<file path="config.mk">
export PLATFORM = asap7
export DESIGN_NAME = regfile_mp
export DESIGN_NICKNAME = d
export VERILOG_FILES = /design/src/rtl/regfile_pkg.sv /design/src/rtl/regfile_wr_sel.sv /design/src/rtl/regfile_mp.sv
export SDC_FILE = /design/constraint.sdc
export NUM_CORES = 2
export LEC_CHECK = 0
export ABC_AREA = 1
export BUFFER_PORTS_ARGS = -buffer_cell BUFx2_ASAP7_75t_R
export CAP_MARGIN = 20
export CORE_MARGIN = 1.5
export CORE_UTILIZATION = 35
export CORNER = WC
export DETAILED_ROUTE_END_ITERATION = 7
export GPL_TIMING_DRIVEN = 0
export SYNTH_ARGS = -nofsm -noshare
export SYNTH_HDL_FRONTEND = slang
export SYNTH_SLANG_ARGS = --single-unit
</file>
<file path="constraint.sdc">
# times in ps, capacitances in fF
create_clock -name clk -period 800 [get_ports clk]
set_input_delay 160 -clock clk [delete_from_list [all_inputs] [get_ports clk]]
set_output_delay 160 -clock clk [all_outputs]
set_load 5 [all_outputs]
</file>
<file path="src/rtl/regfile_pkg.sv">
// Shared defaults and address-width helper for the multi-port register file.
// No logic here; latency/backpressure not applicable.
package regfile_pkg;
  localparam int XLEN_D = 32;
  localparam int NREG_D = 32;
  localparam int NRD_D  = 2;
  localparam int NWR_D  = 2;

  function automatic int addr_w(input int nreg);
    return (nreg > 1) ? $clog2(nreg) : 1;
  endfunction
endpackage

</file>
<file path="src/rtl/regfile_wr_sel.sv">
// Write-port match for one address: hit flag plus data of the highest-index matching port.
// Combinational, zero latency; no backpressure.
module regfile_wr_sel
  import regfile_pkg::*;
#(
  parameter int XLEN = XLEN_D,
  parameter int AW   = 5,
  parameter int NWR  = NWR_D
) (
  input  logic [AW-1:0]       i_addr,
  input  logic [NWR-1:0]      i_wr_en,
  input  logic [NWR*AW-1:0]   i_wr_addr,
  input  logic [NWR*XLEN-1:0] i_wr_data,
  output logic                o_hit,
  output logic [XLEN-1:0]     o_data
);

  // Ascending scan: a later (higher-index) match overrides earlier ones.
  always_comb begin
    o_hit  = 1'b0;
    o_data = '0;
    for (int j = 0; j < NWR; j++) begin
      if (i_wr_en[j] && (i_wr_addr[j*AW +: AW] == i_addr) && (i_addr != '0)) begin
        o_hit  = 1'b1;
        o_data = i_wr_data[j*XLEN +: XLEN];
      end
    end
  end

endmodule

</file>
<file path="src/rtl/regfile_mp.sv">
// Multi-port register file with per-register busy scoreboard and optional write bypass.
// Reads combinational (0 cycles), writes/sets land at next edge; no backpressure.
module regfile_mp
  import regfile_pkg::*;
#(
  parameter int XLEN   = XLEN_D,
  parameter int NREG   = NREG_D,
  parameter int NRD    = NRD_D,
  parameter int NWR    = NWR_D,
  parameter int BYPASS = 1,
  localparam int AW    = addr_w(NREG)
) (
  input  logic                clk,
  input  logic                rst,
  input  logic [NRD*AW-1:0]   rd_addr,
  output logic [NRD*XLEN-1:0] rd_data,
  output logic [NRD-1:0]      rd_busy,
  input  logic [NWR-1:0]      wr_en,
  input  logic [NWR*AW-1:0]   wr_addr,
  input  logic [NWR*XLEN-1:0] wr_data,
  input  logic                sb_set,
  input  logic [AW-1:0]       sb_addr
);

  logic [XLEN-1:0] w_rf [NREG];
  logic [NREG-1:0] w_busy;

  for (genvar k = 0; k < NREG; k++) begin : g_reg
    if (k == 0) begin : g_zero
      assign w_rf[k]   = '0;
      assign w_busy[k] = 1'b0;
    end else begin : g_live
      logic            w_hit;
      logic [XLEN-1:0] w_wdat;
      logic [XLEN-1:0] r_q;
      logic            r_b;

      regfile_wr_sel #(.XLEN(XLEN), .AW(AW), .NWR(NWR)) u_sel (
        .i_addr    (AW'(k)),
        .i_wr_en   (wr_en),
        .i_wr_addr (wr_addr),
        .i_wr_data (wr_data),
        .o_hit     (w_hit),
        .o_data    (w_wdat)
      );

      // Issue-time set beats a same-cycle completing write on the busy bit.
      always_ff @(posedge clk) begin
        if (rst) begin
          r_q <= '0;
          r_b <= 1'b0;
        end else begin
          if (w_hit) r_q <= w_wdat;
          if (sb_set && (sb_addr == AW'(k))) r_b <= 1'b1;
          else if (w_hit)                    r_b <= 1'b0;
        end
      end

      assign w_rf[k]   = r_q;
      assign w_busy[k] = r_b;
    end
  end

  for (genvar i = 0; i < NRD; i++) begin : g_rd
    logic [AW-1:0]   w_ra;
    logic            w_hit;
    logic [XLEN-1:0] w_bdat;
    logic            w_byp;

    assign w_ra = rd_addr[i*AW +: AW];

    regfile_wr_sel #(.XLEN(XLEN), .AW(AW), .NWR(NWR)) u_byp (
      .i_addr    (w_ra),
      .i_wr_en   (wr_en),
      .i_wr_addr (wr_addr),
      .i_wr_data (wr_data),
      .o_hit     (w_hit),
      .o_data    (w_bdat)
    );

    // Forwarding is off during reset so reads show the array being cleared.
    assign w_byp                   = (BYPASS != 0) && !rst && w_hit;
    assign rd_data[i*XLEN +: XLEN] = w_byp ? w_bdat : w_rf[w_ra];
    assign rd_busy[i]              = w_byp ? 1'b0 : w_busy[w_ra];
  end

endmodule

</file>
==> impl_summary.log <==
[metrics] violations in the final reports: slew limit, setup timing
[metrics] detailed-routed wire length on M4: 16.5 mm
[metrics] CTS tree: built
[metrics] combinational family with the most area after synthesis: compound AO/OA/AOI/OAI gates
[metrics] number of fill cells: 16324
[metrics] Area Overhead vs Synth: 9.23%
[metrics] initial core utilization: 35.2%
[metrics] Synth Register Bits: 1023
[metrics] most common cell after layout, fill and taps aside: AOI21x1_ASAP7_75t_R
[metrics] post-synth top area share: 24.8%
[metrics] worst slew pin tran: 345 ps
[metrics] startpoint types: input pin
[metrics] sequential fraction of the synthesis area: 24.8%
[metrics] fraction of the core area covered by cells at the end of the flow: 38.4%
[metrics] overall power after layout: 3.44 mW
[metrics] leading cell types by total area after synthesis: DFFHQNx1_ASAP7_75t_R, AOI21x1_ASAP7_75t_R, NOR2x1_ASAP7_75t_R, OAI21x1_ASAP7_75t_R, OA21x2_ASAP7_75t_R
[metrics] synthesized netlist cell count: 10251
[metrics] cell area after placement: 1230 µm²
[metrics] ys flop type: DFFHQNx1_ASAP7_75t_R
[metrics] power per cell area: 2620 nW/µm²
[metrics] reported leakage power: 17200 nW
[metrics] overall die area: 3790 µm²
[metrics] maximum level of the CTS H-tree: 3
[metrics] Root Buffer: BUFx16f_ASAP7_75t_R
[metrics] count of different cell masters after synthesis: 37
[metrics] maximum operating frequency: 1190 MHz
[metrics] DR WL M3: 28.8 mm
[metrics] ratio of cells with drive above 1 in the final layout: 26.9%
[metrics] share of synthesized cell area in full adder, half adder and majority cells: 0%
[metrics] number of rows created at floorplan: 216
[metrics] area fraction in and, or, nand and nor cells after synthesis: 22.5%
[metrics] remaining global-route overflow: 0
[metrics] detailed router's first-iteration violation count: 2883
[metrics] Final period util: 105%
[metrics] maximum clock path buffer count: 3
[metrics] worst setup slack after layout: -43.6 ps
[metrics] CP max FO: 10
[metrics] highest-count cells in the layout ignoring fill and taps: AOI21x1_ASAP7_75t_R, NOR2x1_ASAP7_75t_R, DFFHQNx1_ASAP7_75t_R, OAI21x1_ASAP7_75t_R, OA21x2_ASAP7_75t_R
[metrics] RSZ-0062 raised after global routing: yes
[metrics] post-synthesis compound-gate area fraction: 43.3%
[metrics] proportion of register bits with asynchronous set or reset after synthesis: 0%
[metrics] combined area of the multi-input logic cells: 799 µm²
[metrics] count of placed standard cells in the final layout, fillers left out: 11216
[metrics] yosys synthesis warning count: 1
[metrics] number of antenna-violating nets in the routed design: 0
[metrics] Clock Skews: 0 ps
[metrics] total half-perimeter wirelength after legalization and detailed placement: 56.5 mm
[metrics] final max-slew violation count: 140
[metrics] WHS: 94.6 ps
[metrics] DRC viols: 0
[metrics] Mapped Nets: 10345
[metrics] maximum VDD drop: 1630 µV
[metrics] global-route wire length before repair: 90.8 mm
[metrics] path type of the worst min-delay path: in2reg
[metrics] num ports: 160
[metrics] Post-Layout Inst Area: 1310 µm²
[metrics] crit path time final: 844 ps
[metrics] largest area contributor in the netlist: DFFHQNx1_ASAP7_75t_R
[metrics] Num CTS Buffers: 69
[metrics] via count of the first global-routing pass: 94104
[metrics] CP Class: in2out
[metrics] Rel. slew slack: -7.76%
[metrics] Placed Cells: 11021
[metrics] via count: 122413
[metrics] XOR/XNOR Fraction of Synth Area: 0.160%
[metrics] kind of end point of the critical path: primary output
[metrics] WL per Instance: 6.63 µm
[metrics] NumNets Final: 10607
[metrics] total count of hold-check failures in the final report: 0
[metrics] Die X-Extent: 61.6 µm
[metrics] data arrival at the endpoint of the critical path: 684 ps
[metrics] length of the first detailed-routing pass in iterations: 8
[metrics] clock-pin slew on the worst setup and hold paths: 22 ps
[metrics] maximum number of pins on one net before global-route repair: 23
[metrics] syn avg cell area: 0.117 µm²
[metrics] via count normalized by instance count: 10.9
[metrics] number of diodes: 0
[metrics] placer's final routability congestion estimate: 0.838
[metrics] clock latency at the later pin of the worst-skew pair: 147 ps
[metrics] Routed WL: 74.4 mm
[metrics] FF+latch area: 298 µm²
[metrics] Crit path required time: 640 ps
[metrics] count of buffers from port buffering: 99
[metrics] number of clock sinks: 1023
[metrics] count of maximum capacitance violations: 0
[metrics] core area: 3410 µm²
[metrics] sum of routed wire segments on M2: 18.4 mm
[metrics] mapped cell area: 1200 µm²
[metrics] outcome: finished, violations left
[metrics] final setup violation count: 62
[metrics] Overall Global Routing Usage: 22.2%
[metrics] floorplan die height: 61.6 µm
-- path summary, 6_finish.rpt --
path | to | slack [ps] | startpoint | cells past startpoint
min reg2reg | g_reg[8].g_live.r_q[5] | 95 | g_reg[8].g_live.r_q[5] | 1
min | g_reg[6].g_live.r_b | 95 | sb_addr[0] | 3
max reg2reg | g_reg[31].g_live.r_q[15] | 562 | g_reg[31].g_live.r_q[15] | 3
max | rd_data[2] | -44 | rd_addr[1] | 11
-- through the flow --
| step | setup TNS (ps) | worst slack (ps) |
|---|---|---|
| 6_report | -883 | -43.6 |
| 5_1_grt | -31.3 | -11.7 |
| 4_1_cts | -17.2 | -8.97 |
| 3_5_place_dp | -14899 | -257 |
| 3_3_place_gp | -15042 | -257 |
| 2_1_floorplan | 0 | 84.2 |
-- cell type report --
class                   count  share of cell area (%)
multi-input cells        7591                    60.9
flip-flops and latches   1023                    22.7
plain buffers            1160                    8.51
clock buffers             105                    2.74
repair buffers            216                    1.75
inverters                 451                    1.65
well taps                 650                    1.45
clock inverters            19                   0.201
repair inverters            1                 0.00889
-- worst max-delay path: stages --
cell and delay [ps]:
BUFx12f_ASAP7_75t_R 19, BUFx6f_ASAP7_75t_R 45, BUFx12f_ASAP7_75t_R 34, BUFx10_ASAP7_75t_R 57, OAI21x1_ASAP7_75t_R 39, AOI21x1_ASAP7_75t_R 37
NOR3x1_ASAP7_75t_R 48, NAND2x1_ASAP7_75t_R 55, NAND2x2_ASAP7_75t_R 37, OAI21x1_ASAP7_75t_R 39, BUFx3_ASAP7_75t_R 47
-- synth_stat cells (all sizes together) (29+ instances only) --
cell,count
AND2,202
AO21,820
AO22,54
AOI21,1361
AOI211,68
AOI22,268
BUF,1186
DFFHQN,1023
INV,451
NAND2,861
NAND3,59
NOR2,1400
NOR3,64
OA21,843
OA211,73
OAI21,899
OAI22,215
OR2,29
OR3,309
OR5,31
-- what timing repair did --
| action | in CTS | in global routing |
|---|---|---|
| setup buffers | 46 | 23 |
| setup endpoints to repair | 66 | 66 |
| pin swaps | 156 | 126 |
| resized for setup | 930 | 140 |
| hold buffers | 0 | 0 |
| cloned | 11 | 11 |
-- where the power goes --
part | total (mW) | internal [mW] | switching [mW]
sequential | 1.27 | 1.23 | 0.0313
combinational | 0.854 | 0.248 | 0.591
clock | 1.32 | 0.797 | 0.525
-- flip-flops by register name (all words and copies together), names as in the netlist --
| signal | count |
|---|---|
| g.g_live.r_q | 992 |
| g.g_live.r_b | 31 |
-- routing by layer --
metal / share of wire (%) / GRT usage [%] / up-vias
M1: - / - / 35515
M2: 25 / 38.0 / 65079
M3: 39 / 36.7 / 17109
M4: 22 / 19.4 / 4069
M5: 13 / 17.4 / 591
M6: 0.88 / 0.220 / 50
M7: 0.16 / 0.200 / -
-- cells by family after synthesis --
logic type                count (synthesis)
xor gates and xnor gates                 12
AOI/OAI and AO/OA                      4605
buffers and inverters                  1637
and+or+nand+nor                        2974
DFF                                    1023
(Power assumes the default switching activity.)
